## config.mk

```make
export PLATFORM = asap7
export DESIGN_NAME = alu_seq_flat
export DESIGN_NICKNAME = d
export VERILOG_FILES = /design/src/rtl/alu_seq_if.sv /design/src/rtl/alu_seq.sv /design/src/flat_wrapper.sv
export SDC_FILE = /design/constraint.sdc
export NUM_CORES = 1
export LEC_CHECK = 0
export BUFFER_PORTS_ARGS = -buffer_cell BUFx2_ASAP7_75t_R
export CAP_MARGIN = 25
export CORE_MARGIN = 1.2
export CORE_UTILIZATION = 54
export CORNER = WC
export CTS_BUF_LIST = BUFx8_ASAP7_75t_R
export CTS_CLUSTER_DIAMETER = 20
export DETAILED_ROUTE_END_ITERATION = 12
export HOLD_SLACK_MARGIN = 6.0
export PLACE_DENSITY_LB_ADDON = 0.25
export RECOVER_POWER = 50
export SLEW_MARGIN = 10
export SYNTH_ARGS = -nofsm -noshare
export SYNTH_HDL_FRONTEND = slang
export SYNTH_SLANG_ARGS = --single-unit
```

## constraint.sdc

```tcl
# times in ps, capacitances in fF
create_clock -name clk -period 830 [get_ports clk]
set_input_delay 83 -clock clk [delete_from_list [all_inputs] [get_ports clk]]
set_output_delay 83 -clock clk [all_outputs]
set_load 2 [all_outputs]
```

## src/rtl/alu_seq_if.sv

```systemverilog
// alu_seq_if -- request/result bundle for the sequential ALU.
//   master : drives start, opc, A, B; observes w, flags, busy, done
//   slave  : the ALU itself
interface alu_seq_if #(
    parameter int WIDTH = 16
);
    logic             start;
    logic [2:0]       opc;
    logic [WIDTH-1:0] A;
    logic [WIDTH-1:0] B;
    logic [WIDTH-1:0] w;
    logic             neg;
    logic             zer;
    logic             cry;
    logic             ovf;
    logic             busy;
    logic             done;

    modport master (
        output start, opc, A, B,
        input  w, neg, zer, cry, ovf, busy, done
    );

    modport slave (
        input  start, opc, A, B,
        output w, neg, zer, cry, ovf, busy, done
    );
endinterface

```

## src/rtl/alu_seq.sv

```systemverilog
// alu_seq -- ALU with single-cycle NEG/INC/ADD/SUB/AND/OR/PACK and a
// WIDTH-step shift-add multiplier.
//   clk  : sole clock, rising edge
//   rst  : synchronous, active-high
//   bus  : alu_seq_if.slave (start/opc/A/B in; w/neg/zer/cry/ovf/busy/done out)
// WIDTH must be even and >= 4 (PACK takes the low half of each operand).
//
// state  | meaning
// S_IDLE | waiting for start; single-cycle ops complete here
// S_MUL  | shift-add multiply in progress, one step per edge
module alu_seq #(
    parameter int WIDTH = 16
) (
    input  logic       clk,
    input  logic       rst,
    alu_seq_if.slave   bus
);
    localparam int CW = $clog2(WIDTH);
    localparam int HW = WIDTH / 2;
    localparam logic [WIDTH:0]   ONE     = 1;
    localparam logic [WIDTH-1:0] MIN_NEG = {1'b1, {(WIDTH-1){1'b0}}};
    localparam logic [WIDTH-1:0] MAX_POS = {1'b0, {(WIDTH-1){1'b1}}};

    typedef enum logic {S_IDLE, S_MUL} state_t;

    state_t             state_q, state_d;
    logic [WIDTH-1:0]   w_q, w_d;
    logic               neg_q, neg_d, zer_q, zer_d, cry_q, cry_d, ovf_q, ovf_d;
    logic               done_q, done_d;
    logic [2*WIDTH-1:0] a_q, a_d, acc_q, acc_d;
    logic [WIDTH-1:0]   b_q, b_d;
    logic [CW-1:0]      cnt_q, cnt_d;

    logic [WIDTH:0]     sum;
    logic [WIDTH-1:0]   res;
    logic               c, v;
    logic [2*WIDTH-1:0] mul_acc;

    always_ff @(posedge clk) begin
        if (rst) begin
            state_q <= S_IDLE;
            w_q     <= '0;
            neg_q   <= 1'b0;
            zer_q   <= 1'b0;
            cry_q   <= 1'b0;
            ovf_q   <= 1'b0;
            done_q  <= 1'b0;
            a_q     <= '0;
            b_q     <= '0;
            acc_q   <= '0;
            cnt_q   <= '0;
        end else begin
            state_q <= state_d;
            w_q     <= w_d;
            neg_q   <= neg_d;
            zer_q   <= zer_d;
            cry_q   <= cry_d;
            ovf_q   <= ovf_d;
            done_q  <= done_d;
            a_q     <= a_d;
            b_q     <= b_d;
            acc_q   <= acc_d;
            cnt_q   <= cnt_d;
        end
    end

    // Single-cycle datapath; SUB uses A + ~B + 1 so the carry is the no-borrow flag.
    always_comb begin
        sum = '0;
        res = '0;
        c   = 1'b0;
        v   = 1'b0;
        case (bus.opc)
            3'b000: begin
                sum = {1'b0, ~bus.A} + ONE;
                res = sum[WIDTH-1:0];
                c   = sum[WIDTH];
                v   = (bus.A == MIN_NEG);
            end
            3'b001: begin
                sum = {1'b0, bus.A} + ONE;
                res = sum[WIDTH-1:0];
                c   = sum[WIDTH];
                v   = (bus.A == MAX_POS);
            end
            3'b010: begin
                sum = {1'b0, bus.A} + {1'b0, bus.B};
                res = sum[WIDTH-1:0];
                c   = sum[WIDTH];
                v   = (bus.A[WIDTH-1] == bus.B[WIDTH-1]) && (res[WIDTH-1] != bus.A[WIDTH-1]);
            end
            3'b011: begin
                sum = {1'b0, bus.A} + {1'b0, ~bus.B} + ONE;
                res = sum[WIDTH-1:0];
                c   = sum[WIDTH];
                v   = (bus.A[WIDTH-1] != bus.B[WIDTH-1]) && (res[WIDTH-1] != bus.A[WIDTH-1]);
            end
            3'b100:  res = bus.A & bus.B;
            3'b101:  res = bus.A | bus.B;
            3'b110:  res = {bus.A[HW-1:0], bus.B[HW-1:0]};
            default: res = '0;
        endcase
    end

    assign mul_acc = acc_q + (b_q[0] ? a_q : '0);

    always_comb begin
        state_d = state_q;
        w_d     = w_q;
        neg_d   = neg_q;
        zer_d   = zer_q;
        cry_d   = cry_q;
        ovf_d   = ovf_q;
        done_d  = 1'b0;
        a_d     = a_q;
        b_d     = b_q;
        acc_d   = acc_q;
        cnt_d   = cnt_q;
        case (state_q)
            S_IDLE: begin
                if (bus.start) begin
                    if (bus.opc == 3'b111) begin
                        a_d     = {{WIDTH{1'b0}}, bus.A};
                        b_d     = bus.B;
                        acc_d   = '0;
                        cnt_d   = CW'(WIDTH - 1);
                        state_d = S_MUL;
                    end else begin
                        w_d    = res;
                        neg_d  = res[WIDTH-1];
                        zer_d  = (res == '0);
                        cry_d  = c;
                        ovf_d  = v;
                        done_d = 1'b1;
                    end
                end
            end
            S_MUL: begin
                acc_d = mul_acc;
                a_d   = a_q << 1;
                b_d   = b_q >> 1;
                cnt_d = cnt_q - 1'b1;
                // cnt_q == 0 marks the WIDTH-th step.
                if (cnt_q == '0) begin
                    w_d     = mul_acc[WIDTH-1:0];
                    neg_d   = mul_acc[WIDTH-1];
                    zer_d   = (mul_acc[WIDTH-1:0] == '0);
                    cry_d   = |mul_acc[2*WIDTH-1:WIDTH];
                    ovf_d   = 1'b0;
                    done_d  = 1'b1;
                    state_d = S_IDLE;
                end
            end
            default: state_d = S_IDLE;
        endcase
    end

    assign bus.w    = w_q;
    assign bus.neg  = neg_q;
    assign bus.zer  = zer_q;
    assign bus.cry  = cry_q;
    assign bus.ovf  = ovf_q;
    assign bus.done = done_q;
    assign bus.busy = (state_q == S_MUL);
endmodule

```

## src/flat_wrapper.sv

```systemverilog
// flat-port wrapper written by rule: the top's interface ports become plain ports
module alu_seq_flat 
#(
    parameter int WIDTH = 16
)
  (clk, rst, bus_start, bus_opc, bus_A, bus_B, bus_w, bus_neg, bus_zer, bus_cry, bus_ovf, bus_busy, bus_done);
  alu_seq_if #(.WIDTH(WIDTH)) bus_i ();
  input  logic clk;
  input  logic rst;
  input wire logic [$bits(bus_i.start)-1:0] bus_start;
  input wire logic [$bits(bus_i.opc)-1:0] bus_opc;
  input wire logic [$bits(bus_i.A)-1:0] bus_A;
  input wire logic [$bits(bus_i.B)-1:0] bus_B;
  output wire logic [$bits(bus_i.w)-1:0] bus_w;
  output wire logic [$bits(bus_i.neg)-1:0] bus_neg;
  output wire logic [$bits(bus_i.zer)-1:0] bus_zer;
  output wire logic [$bits(bus_i.cry)-1:0] bus_cry;
  output wire logic [$bits(bus_i.ovf)-1:0] bus_ovf;
  output wire logic [$bits(bus_i.busy)-1:0] bus_busy;
  output wire logic [$bits(bus_i.done)-1:0] bus_done;
  assign bus_i.start = bus_start;
  assign bus_i.opc = bus_opc;
  assign bus_i.A = bus_A;
  assign bus_i.B = bus_B;
  assign bus_w = bus_i.w;
  assign bus_neg = bus_i.neg;
  assign bus_zer = bus_i.zer;
  assign bus_cry = bus_i.cry;
  assign bus_ovf = bus_i.ovf;
  assign bus_busy = bus_i.busy;
  assign bus_done = bus_i.done;
  alu_seq #(.WIDTH(WIDTH)) u_core (.clk(clk), .rst(rst), .bus(bus_i));
endmodule
```

* Yosys cells after proc, flatten, opt, wreduce, memory -nomap -nowiden
Index checks and enable logic that the tools add are counted.
** Storage, ports and cells
- Input bits :: 38
- Logic and storage cells :: 93
- Output and inout port bits :: 22
- Register bits after elaboration :: 106
** Operators by class
- Reduce and logical (&&, ||, !) cells :: 9
- Bitwise logic cells :: 5
- Equality and inequality tests :: 17
- Multiplexer cells :: 44
- $add $sub $neg :: 7
** Operator list (count)
- 2-to-1 mux 32 bit :: 5
- one-hot mux 32 bit (2 select lines) :: 2
- one-hot mux 16 bit (7 select lines) :: 1
- 2-to-1 mux 16 bit :: 5
- one-hot mux 16 bit (2 select lines) :: 2
- adder 16 x 1 -> 17 bit, second input constant :: 2
- adder 16 x 16 -> 17 bit :: 2
- adder 32 bit :: 1
- zero test 16 bit :: 2
- inverter 16 bit :: 2
- 2-to-1 mux 1 bit :: 18
- adder 17 x 1 -> 17 bit, second input constant :: 1
- AND 16 bit :: 1
- == test 16 x 15 -> 1 bit, second input constant :: 1
- == test 16 bit, second input constant :: 1
- bitwise OR 16 bit :: 1
- OR reduction 16 bit :: 1
- == test 3 bit, second input constant :: 4
- one-hot mux 1 bit (2 select lines) :: 6
- 2-to-1 mux 4 bit :: 2
- one-hot mux 1 bit (4 select lines) :: 2
- one-hot mux 4 bit (2 select lines) :: 1
- == test 3 x 2 -> 1 bit, second input constant :: 2
- inequality test 2 bit, second input constant :: 3
- 11 further kinds :: 14

* Longest topological paths before layout
Gate-level depths: netlist of run 1.
- Depth in word-level cells :: 9
- Mapped depth :: 17
- Mapped depth without buffers :: 16

* Least setup slack after synthesis of run 1
No wires, ideal clock.
- Path type :: in2reg
- From :: in bus_B[7]
- To :: reg u_core.zer_q (netlist: u_core.bus.zer)
- Stages :: 17
- Path buffers :: 2
- Arrival :: 784.8 ps
- Required time :: 802.4 ps
- Setup time :: 27.6 ps
- Path slack :: 17.6 ps
- Path through :: BUFx2 -> AND2x2 -> MAJx2 -> MAJx2 -> MAJx2 -> AO21x1 -> AO21x1 -> MAJx2 -> MAJx2 -> FAx1 -> INVx1 -> AO21x1 -> AO222x2 -> AOI221x1 -> AND5x1 -> AO32x1 -> BUFx2
** Between the ends
- Word-level cells in the longest chain between the ends :: 8
- Elaborated cells on any way between the ends :: 11
- Those cells by class :: add/sub (3); mux (4); bitwise (3); reduce/logical (1)
** RTL lines
- start, declared :: RTL line flat_wrapper.sv:13 : input wire logic [$bits(bus_i.B)-1:0] bus_B;
- inverter 16 bit :: RTL line alu_seq.sv:93 : sum = {1'b0, bus.A} + {1'b0, ~bus.B} + ONE;
- adder 16 x 16 -> 17 bit :: RTL line alu_seq.sv:93
- adder 17 x 1 -> 17 bit :: RTL line alu_seq.sv:93
- one-hot mux 16 bit (7 select lines) * :: RTL line alu_seq.sv:73 : case (bus.opc)
- zero test 16 bit * :: RTL line alu_seq.sv:131 : zer_d = (res == '0);
- 2-to-1 mux 1 bit * :: RTL line alu_seq.sv:122 : if (bus.opc == 3'b111) begin
- 2-to-1 mux 1 bit * :: RTL line alu_seq.sv:121 : if (bus.start) begin
- one-hot mux 1 bit (2 select lines) * :: RTL line alu_seq.sv:119 : case (state_q)
- end signal, assigned :: RTL line alu_seq.sv:56 : zer_q <= zer_d;
- end, declared :: RTL line alu_seq.sv:28 : logic neg_q, neg_d, zer_q, zer_d, cry_q, cry_d, ovf_q, ovf_d;
Every way passes the cells marked *; elsewhere a longest branch is shown, timed or not. The select of a mux whose other input is x is not followed.
A chain may end at the register's enable or synchronous reset.

* Worst setup path after layout of run 1
- From :: reg u_core.b_q[0]
- To :: reg u_core.cry_q (netlist: u_core.bus.cry)
** Between the ends
- Word-level cells in the longest chain between the ends :: 5
** RTL lines
- start, declared :: RTL line alu_seq.sv:31 : logic [WIDTH-1:0] b_q, b_d;
- start signal, assigned :: RTL line alu_seq.sv:49 : b_q <= '0;
- start signal, assigned :: RTL line alu_seq.sv:61 : b_q <= b_d;
- 2-to-1 mux 32 bit :: RTL line alu_seq.sv:105 : assign mul_acc = acc_q + (b_q[0] ? a_q : '0);
- adder 32 bit :: RTL line alu_seq.sv:105
- OR reduction 16 bit :: RTL line alu_seq.sv:148 : cry_d = |mul_acc[2*WIDTH-1:WIDTH];
- 2-to-1 mux 1 bit :: RTL line alu_seq.sv:144 : if (cnt_q == '0) begin
- one-hot mux 1 bit (2 select lines) :: RTL line alu_seq.sv:119
- end signal, assigned :: RTL line alu_seq.sv:57 : cry_q <= cry_d;
- end, declared :: RTL line alu_seq.sv:28
No other way between the ends. The select of a mux whose other input is x is not followed.

==> results of run 1 <==
==> cell usage in the layout, fill, tap and decap left out, types with 46 or more instances in the layout <==
master      n
INVx1     137
AND2x2    132
AO21x1    110
DFFHQNx1  104
BUFx2      96
OA21x2     84
NOR2x1     80
XNOR2x2    76
AND3x1     67
NAND2x1    56
OR2x2      51
MAJx2      50
XOR2x2     47
OAI22x1    46
==> flip-flops by register name (all words and copies together), names as in the netlist <==
signal and flops:
u_core.cnt_q 4, u_core.bus.busy 1, u_core.a_q 32, u_core.bus.cry 1, u_core.bus.done 1, u_core.bus.ovf 1
u_core.b_q 16, u_core.bus.w 16, u_core.acc_q 32, u_core.bus.zer 1
==> worst min path at each step <==
stage	startpoint	endpoint	slack, ps	cells after the start
global route	bus_B[3]	u_core.b_q[3]	78	3
detailed placement	u_core.bus.w[13]	u_core.bus.w[13]	94	2
floorplan	u_core.bus.w[13]	u_core.bus.w[13]	89	2
global placement	u_core.bus.w[13]	u_core.bus.w[13]	94	2
CTS	bus_B[8]	u_core.b_q[8]	76	4
finish	bus_B[3]	u_core.b_q[3]	76	3
==> power breakdown <==
group	total, mW	internal (mW)	switching [mW]
registers	0.125	0.122	0.00265
clock network	0.0822	0.0360	0.0462
logic	0.0926	0.0430	0.0477
==> worst max-delay path, cell delays in order (launching register included) <==
cell and delay, ps:
DFFHQNx3 113, BUFx6f 55, BUFx2 91, NOR2x1 36
XNOR2x2 65, AO32x1 67, AO21x1 41, AO21x1 41
OR4x1 67, NAND3x1 29, AND5x1 76, AO221x1 53
NAND2x2 15
==> layer usage <==
metal  global-route usage  vias to the layer above  routed length [microns]
M7                      0                        -                        2
M6                      0                        2                        0
M5                0.02340                        2                      104
M4                0.01699                       73                      339
M3                 0.2521                      731                     2069
M2                 0.2490                     7377                     1410
M1                      -                     5131                        -
==> cell families after synthesis <==
kind of cell	Yosys count
DFF	105
adders and majority gates	53
AOI/OAI and AO/OA	453
xor gates and xnor gates	127
and+or+nand+nor	477
buffers and inverters	277
==> area by class of cell <==
class                      count  area, sq um
tap                          130        3.791
clock buffer                  10        1.750
inverter                     139        6.138
clock inverter                 6        1.006
sequential                   105        30.65
timing repair buffer          99        7.348
fill                        1723        137.3
multi-input combinational   1110        125.8
==> stage by stage <==
| step | hold slack, ps | cells |
|---|---|---|
| 6_report | 75.89 | 1599 |
| 5_1_grt | 77.59 | 1599 |
| 4_1_cts | 76.15 | 1599 |
| 3_5_place_dp | 93.67 | 1583 |
| 3_3_place_gp | 94.02 | 1583 |
| 2_1_floorplan | 88.77 | 1492 |
==> out/metrics.csv, run 1 <==
metric,value,unit
synth_area_leaders,"DFFHQNx1 18%, XNOR2x2 7.0%, AND2x2 6.7%, AO21x1 5.6%, BUFx2 5.0%",
ant_nets,0,
rsz0062_at_grt,no,
pin_count,60,
hold_buffers,0,
coreArea,313.7,sq um
dp_slack,30.25,ps
synth_cell_types,48,
reg2reg_slack,57,ps
synth_top_cell_area_share,0.1766,
cts.reportedPaths.clkPinSlew,33,ps
timing.rr.start,u_core.b_q[0],
r2r-end,u_core.bus.cry,
synth.most_common_cell,INVx1,
synth_comb_area_leader,compound AO/OA/AOI/OAI gates,
placed_cell_area,173.9,sq um
required,909,ps
ys_seq_area_frac,0.1766,
synth-compound-area-share,0.3157,
synth_simple_gate_area_frac,0.2505,
die_area,412.8,sq um
num_vias,13320,
initialDrtViolationCount,338,
fp-row-count,65,
clock_skew,8.010,ps
drv_slew,53,
cp_max_fo,37,
area_growth,1.775,%
cts_setup_buffers,0,
root_buffer,BUFx8,
ys.flop_type,DFFHQNx1,
setup_slack,57.06,ps
cp-end-kind,flip-flop,
maxCapViolations,0,
violations,max-slew violations,
cts.path.max_buffers,2,
synth_fa_ha_area_frac,0.04138,
arrival,852,ps
critPathLaunch,u_core.b_q[0],
wl_per_cell,2.455,microns
grt_max_degree,53,
async_flop_share,0,
hp-class,primary input to flip-flop,
grt_pass1_wl,6076,microns
nets,1505,
gp_congestion,0.6090,
cts.repair.resized,0,
worstRegToRegCells,12,
tightest_slew,330.7,ps
diodes,0,
syn_inst,1492,
ys_ff_latch,105,
hpwl,2998,microns
grt_pass1_vias,12010,
max_slew_margin,-0.03353,
grt_usage,0.1130,
h-tree-depth,3,
path_class,flip-flop to flip-flop,
syn-num-nets,1533,
cellPowerDensity,1701,mW/mm^2
synth_area,173.4,sq um
synth_common_cells,"138 x INVx1, 132 x AND2x2, 118 x BUFx2",
worstSkewPairLatency,84,ps
drt_pre_antenna_iters,4,
outcome,"complete, but fails checks",
cts_tree,built,
synthXorXnorAreaFrac,0.1178,
cts_sinks,105,
start_util,0.5526,
ir_drop,0.8204,mV
cts_made_buffers,9,
viasPerCell,8.328,
hold_viol,0,
portBuffers,59,
syn_area_per_cell,0.1162,sq um
drive_gt1_frac,0.4207,
maxClockFrequency,1294,MHz
yosys.area.top_type,DFFHQNx1,
drcViolationCount,0,
ys_warn_count,1,
p_total,0.3001,mW
start_kind,flip-flop,
fin_crit,772.9,ps
wl,3926,microns
setup_violations,0,
dieHeight,20.32,microns
period_share,0.9313,
endpoint,u_core.bus.cry,
grt_overflow_total,0,
die_w,20.32,microns
p_leak,2294,nW
setup_tns,0,ps
post-route-util,0.5624,
final_cell_area,176.4,sq um
Note: power is estimated with default switching activity, not from simulation.
==> inputs of run 2 (changes only) <==
==> constraint.sdc (replaced) <==
# times in ps, capacitances in fF
create_clock -name clk -period 830 [get_ports clk]
set_input_delay 124.5 -clock clk [delete_from_list [all_inputs] [get_ports clk]]
set_output_delay 124.5 -clock clk [all_outputs]
set_load 2 [all_outputs]
==> run 2 against run 1 <==
The run still ends with max-slew violations unresolved. Critical path depth fell by 6. Hold slack gained 16 ps. Critical path type unchanged. Sequential power barely moved. Combinational power up 1%. Sequential share of layout area decreased by 0.076 points. Total power shrank 0.81%. Wire length increased by 0.99%. Core utilization is 0.25 points higher. Die area unchanged.
==> out/metrics.csv, run 2 (synthesis gave the netlist of run 1 again) <==
metric,value,unit,change
crit_chain,BUFx2 > AND3x1 > BUFx3 > AOI22x1 > OA21x2 > NOR2x1,,
cts.reportedPaths.clkPinSlew,33,ps,about the same
ant_nets,0,,unchanged
h-tree-depth,3,,unchanged
nets,1513,,+0.53%
viasPerCell,8.447,,+1.4%
switching_share,0.3231,,+0.001455
ir_drop,1.188,mV,+45%
die_w,20.32,microns,unchanged
p_switching,0.09616,mW,-0.36%
wl_per_cell,2.467,microns,+0.49%
power_frac_comb,0.314,,+0.005
rsz0062_at_grt,no,,
drive_gt1_frac,0.4232,,+0.002461
drcViolationCount,0,,unchanged
arrival,838,ps,-14 ps
required,888,ps,-21 ps
fin_crit,780.3,ps,+7.311 ps
cts.path.max_buffers,2,,unchanged
grt_usage,0.1135,,+0.0004556
dp_slack,13.40,ps,-16.85 ps
p_total,0.2976,mW,-0.81%
coreArea,313.7,sq um,unchanged
die_area,412.8,sq um,unchanged
max_slew_margin,-0.6704,,-0.6369
path_class,flip-flop to flip-flop,,
multi_input_area,125.9,sq um,+0.15%
wl_m3,1813,microns,-12%
top_regs,"u_core.a_q x32, u_core.acc_q x32",,
diodes,0,,unchanged
root_buffer,BUFx8,,
cts_made_buffers,9,,unchanged
seqCellArea,30.65,sq um,unchanged
setup_slack,49.75,ps,-7.311 ps
clock_skew,6.028,ps,-1.981 ps
cellPowerDensity,1680,mW/mm^2,-1.2%
worstSkewPairLatency,83,ps,about the same
hold_viol,0,,unchanged
dieHeight,20.32,microns,unchanged
p_int,0.1992,mW,-1.0%
cp.buffers_inverters,2,,unchanged
hp-class,flip-flop to flip-flop,,
violations,max-slew violations,,
p_leak,2308,nW,+0.61%
period_share,0.9401,,+0.008809
pin_count,60,,unchanged
wl_m4,436,microns,+29%
setup_violations,0,,unchanged
tightest_slew,534.5,ps,+203.8 ps
cp_max_fo,62,,+68%
fp-row-count,65,,unchanged
start_util,0.5526,,unchanged
fill_cells,1709,,-0.81%
drt_pre_antenna_iters,4,,unchanged
outcome,"complete, but fails checks",,
final_cell_mix,"139 x INVx1, 129 x AND2x2, 109 x AO21x1",,
area_growth,2.220,%,
m2_length,1644,microns,+17%
initialDrtViolationCount,319,,-5.6%
p_clk_frac,0.265,,-0.009
grt_max_degree,63,,+19%
power_frac_seq,0.421,,+0.004
setup_tns,0,ps,unchanged
hpwl,2995,microns,about the same
cts.repair.resized,0,,unchanged
hold_buffers,0,,unchanged
critPathTopFamily,buffers and inverters,,
cts_sinks,105,,unchanged
grt_pass1_wl,6125,microns,+0.81%
maxCapViolations,0,,unchanged
num_vias,13570,,+1.9%
cp-end-kind,flip-flop,,
crit_slowest_cell,BUFx2,,
cts_tree,built,,
grt_pass1_vias,11710,,-2.5%
grt_overflow_total,0,,unchanged
start_kind,flip-flop,,
max_stage_delay,232,ps,+119 ps
maxClockFrequency,1282,MHz,-0.94%
wl,3965,microns,+0.99%
layout_commonest_cell,INVx1,,
portBuffers,59,,unchanged
drv_slew,111,,+110%
gp_congestion,0.6037,,-0.87%
cts_setup_buffers,0,,unchanged
==> run 2: stage by stage <==
stage | utilization | hold WS (ps) | cell area, sq um | std cells
global route | 0.5649 | 98.91 | 177.2 | 1607
detailed placement | 0.5570 | 91.72 | 174.7 | 1591
global placement | 0.5570 | 91.86 | 174.7 | 1591
finish | 0.5649 | 92.06 | 177.2 | 1607
CTS | 0.5654 | 92.56 | 177.4 | 1607
floorplan | - | 88.77 | 173.8 | 1492
==> run 2: worst reg2reg max path, stage by stage (launching register included) <==
cell and delay (ps):
DFFHQNx1 133, BUFx2 233, AND3x1 196, BUFx3 92
AOI22x1 47, OA21x2 40, NOR2x1 16
==> run 2: cell type report <==
type	count	area share
multi-input cells	1110	0.7107
flip-flops and latches	105	0.1729
repair buffers	107	0.04558
inverters	139	0.03439
well taps	130	0.02139
clock buffers	9	0.008886
clock inverters	7	0.006089
==> run 2: routing by layer <==
layer / track usage / vias up / part of all wire
M1: - / 5149 / -
M2: 0.2979 / 7491 / 0.41
M3: 0.2139 / 865 / 0.46
M4: 0.02275 / 67 / 0.11
M5: 0.01563 / 2 / 0.018
M6: 0 / 0 / 0
M7: 0 / - / 0
==> run 2: path summary, 6_finish.rpt <==
| kind | to | from | cells after the start | slack (ps) |
|---|---|---|---|---|
| max | u_core.b_q[8] | u_core.bus.busy | 6 | 50 |
| min | u_core.bus.w[13] | u_core.bus.w[13] | 2 | 92 |
| max reg2reg | u_core.b_q[8] | u_core.bus.busy | 6 | 50 |
| min reg2reg | u_core.bus.w[13] | u_core.bus.w[13] | 2 | 92 |
==> run 2: power groups by stage <==
stage | registers (mW) | clock network, mW | logic [mW]
2_1_floorplan | 0.129 | 0 | 0.0791
3_3_place_gp | 0.130 | 0 | 0.0924
3_5_place_dp | 0.130 | 0 | 0.0927
4_1_cts | 0.125 | 0.0788 | 0.0930
5_1_grt | 0.125 | 0.0822 | 0.0973
6_report | 0.125 | 0.0788 | 0.0935
==> inputs of run 3 (changes only) <==
--- a/config.mk
+++ b/config.mk
@@ -14,7 +14,7 @@
 export CTS_CLUSTER_DIAMETER = 20
 export DETAILED_ROUTE_END_ITERATION = 12
 export HOLD_SLACK_MARGIN = 6.0
-export PLACE_DENSITY_LB_ADDON = 0.25
+export PLACE_DENSITY = 0.76
 export RECOVER_POWER = 50
 export SLEW_MARGIN = 10
 export SYNTH_ARGS = -nofsm -noshare
==> run 3 against run 2 <==
The run still ends with max-slew violations unresolved. Count of clock-buffer cells in the layout increased by 1. Hold slack better by 2.3 ps. Via count down 1.6%. Fmax decreased by 2.0%. Cell area shrank 0.15%. Non-clock buffer count up 5. Critical path depth rose by 6. First-iteration DRC count is 1.3% higher. Core utilization fell by 0.084 points. Critical endpoint is now u_core.bus.cry.
==> out/metrics.csv, run 3 (synthesis gave the netlist of run 1 again) <==
metric,value,unit,change
critPathLaunch,u_core.b_q[0],,
crit_slowest_cell,DFFHQNx3,,
critPathTopFamily,simple AND/OR/NAND/NOR gates,,
wl_per_cell,2.427,microns,-1.6%
cts.repair.resized,0,,unchanged
m2_length,1407,microns,-14%
area_growth,2.069,%,
gp_congestion,0.5896,,-2.3%
nets,1518,,+0.33%
start_kind,flip-flop,,
wl_m4,369,microns,-15%
timing.rr.start,u_core.b_q[0],,
cts.path.max_buffers,2,,unchanged
drcViolationCount,0,,unchanged
wl,3912,microns,-1.3%
max_stage_delay,175,ps,-57 ps
top_layer,M5,,
cts_sinks,105,,unchanged
fp-row-count,65,,unchanged
ir_drop,0.7583,mV,-36%
max_slew_margin,-0.4369,,+0.2335
clock_skew,5.639,ps,-0.3890 ps
portBuffers,59,,unchanged
grt_overflow_total,0,,unchanged
cp.buffers_inverters,1,,-1
period_share,0.9592,,+0.01911
required,909,ps,+20 ps
wl_m3,2064,microns,+14%
crit_top_cell,AO221x1,,
min_from,u_core.bus.w[13],,
cts_setup_buffers,0,,unchanged
diodes,0,,unchanged
maxCapViolations,0,,unchanged
num_vias,13360,,-1.6%
hold_depth,2,,unchanged
cp_max_fo,25,,-60%
cts.reportedPaths.clkPinSlew,30,ps,-3 ps
worstRegToRegCells,12,,+6
die_area,412.8,sq um,unchanged
hp-class,flip-flop to flip-flop,,
dieHeight,20.32,microns,unchanged
viasPerCell,8.288,,-1.9%
final_cell_mix,"139 x INVx1, 129 x AND2x2, 110 x AO21x1",,
arrival,875,ps,+36 ps
start_util,0.5526,,unchanged
pin_count,60,,unchanged
layout_commonest_cell,INVx1,,
rsz0062_at_grt,no,,
fin_crit,796.1,ps,+15.86 ps
path_class,flip-flop to flip-flop,,
placed_cell_area,175.0,sq um,+0.17%
final_cell_area,176.9,sq um,-0.15%
cellPowerDensity,1671,mW/mm^2,-0.53%
final_cell_count_no_fill,1612,,+0.31%
cp-end-kind,flip-flop,,
grt_max_degree,42,,-33%
maxClockFrequency,1256,MHz,-2.0%
hpwl,3020,microns,+0.82%
drt_pre_antenna_iters,4,,unchanged
root_buffer,BUFx8,,
cts_made_buffers,9,,unchanged
cts_tree,built,,
worstSetupPathDepth,12,,+6
ant_nets,0,,unchanged
initialDrtViolationCount,323,,+1.3%
grt_usage,0.1131,,-0.0003818
grt_pass1_wl,6067,microns,-0.95%
dp_cells,1596,,+0.31%
setup_violations,0,,unchanged
drv_slew,42,,-62%
grt_pass1_vias,11790,,+0.73%
top_regs,"u_core.a_q x32, u_core.acc_q x32",,
tightest_slew,459.8,ps,-74.71 ps
crit_chain,BUFx6f > NOR2x1 > XNOR2x2 > AO32x1 > NAND2x1 > OAI21x1 > AO221x1 > OR4x1 > NAND3x1 > AND5x1 > AO221x1 > NAND2x2,,
coreArea,313.7,sq um,unchanged
worstSkewPairLatency,83,ps,about the same
p_leak,2311,nW,+0.13%
hold_viol,0,,unchanged
die_w,20.32,microns,unchanged
outcome,"complete, but fails checks",,
violations,max-slew violations,,
h-tree-depth,3,,unchanged
setup_tns,0,ps,unchanged
drive_gt1_frac,0.4251,,+0.001946
hold_buffers,0,,unchanged
post-route-util,0.5641,,-0.0008360
run 3: cell count changes in the layout (fill, tap and decap cells not counted), sizes merged:
| cell | before | now |
|---|---|---|
| BUF | 116 | 122 |
| CKINVDC | 2 | 0 |
| INV | 144 | 145 |
run 3: final timing paths:
kind | slack [ps] | to
max | 34 | u_core.bus.cry
min | 94 | u_core.bus.w[13]
max reg2reg | 34 | u_core.bus.cry
min reg2reg | 94 | u_core.bus.w[13]
run 3: cell type report:
class,instances,area (sq um)
sequential,105,30.65
tap,130,3.791
inverter,139,6.094
multi-input combinational,1110,125.9
fill,1622,136.7
timing repair buffer,112,8.311
clock inverter,6,0.4082
clock buffer,10,1.750
run 3: per-stage QoR:
stage	hold slack, ps	total power [mW]	setup slack [ps]
after global placement	94.02	0.2219	13.74
after global routing	99.71	0.3029	17.34
after detailed placement	92.84	0.2223	6.934
final	94.40	0.2956	33.89
after floorplan	88.77	0.2079	0.1222
after CTS	94.57	0.2954	45.25
run 3: per-layer routing:
| metal | track usage | vias up |
|---|---|---|
| M7 | 0 | - |
| M1 | - | 5159 |
| M2 | 0.2541 | 7335 |
| M6 | 0 | 0 |
| M4 | 0.01888 | 60 |
| M3 | 0.2496 | 807 |
| M5 | 0.01927 | 0 |
run 3: worst reg2reg max path: stages (launching register included):
cell and delay, ps:
DFFHQNx3 175, BUFx6f 72, NOR2x1 34, XNOR2x2 65
AO32x1 74, NAND2x1 37, OAI21x1 24, AO221x1 72
OR4x1 71, NAND3x1 29, AND5x1 73, AO221x1 52
NAND2x2 16
run 3: where the power goes:
part	internal (mW)	switching [mW]	total, mW
combinational	0.0436	0.0473	0.0930
sequential	0.122	0.00282	0.126
clock	0.0341	0.0430	0.0771
total	0.200	0.0931	0.296
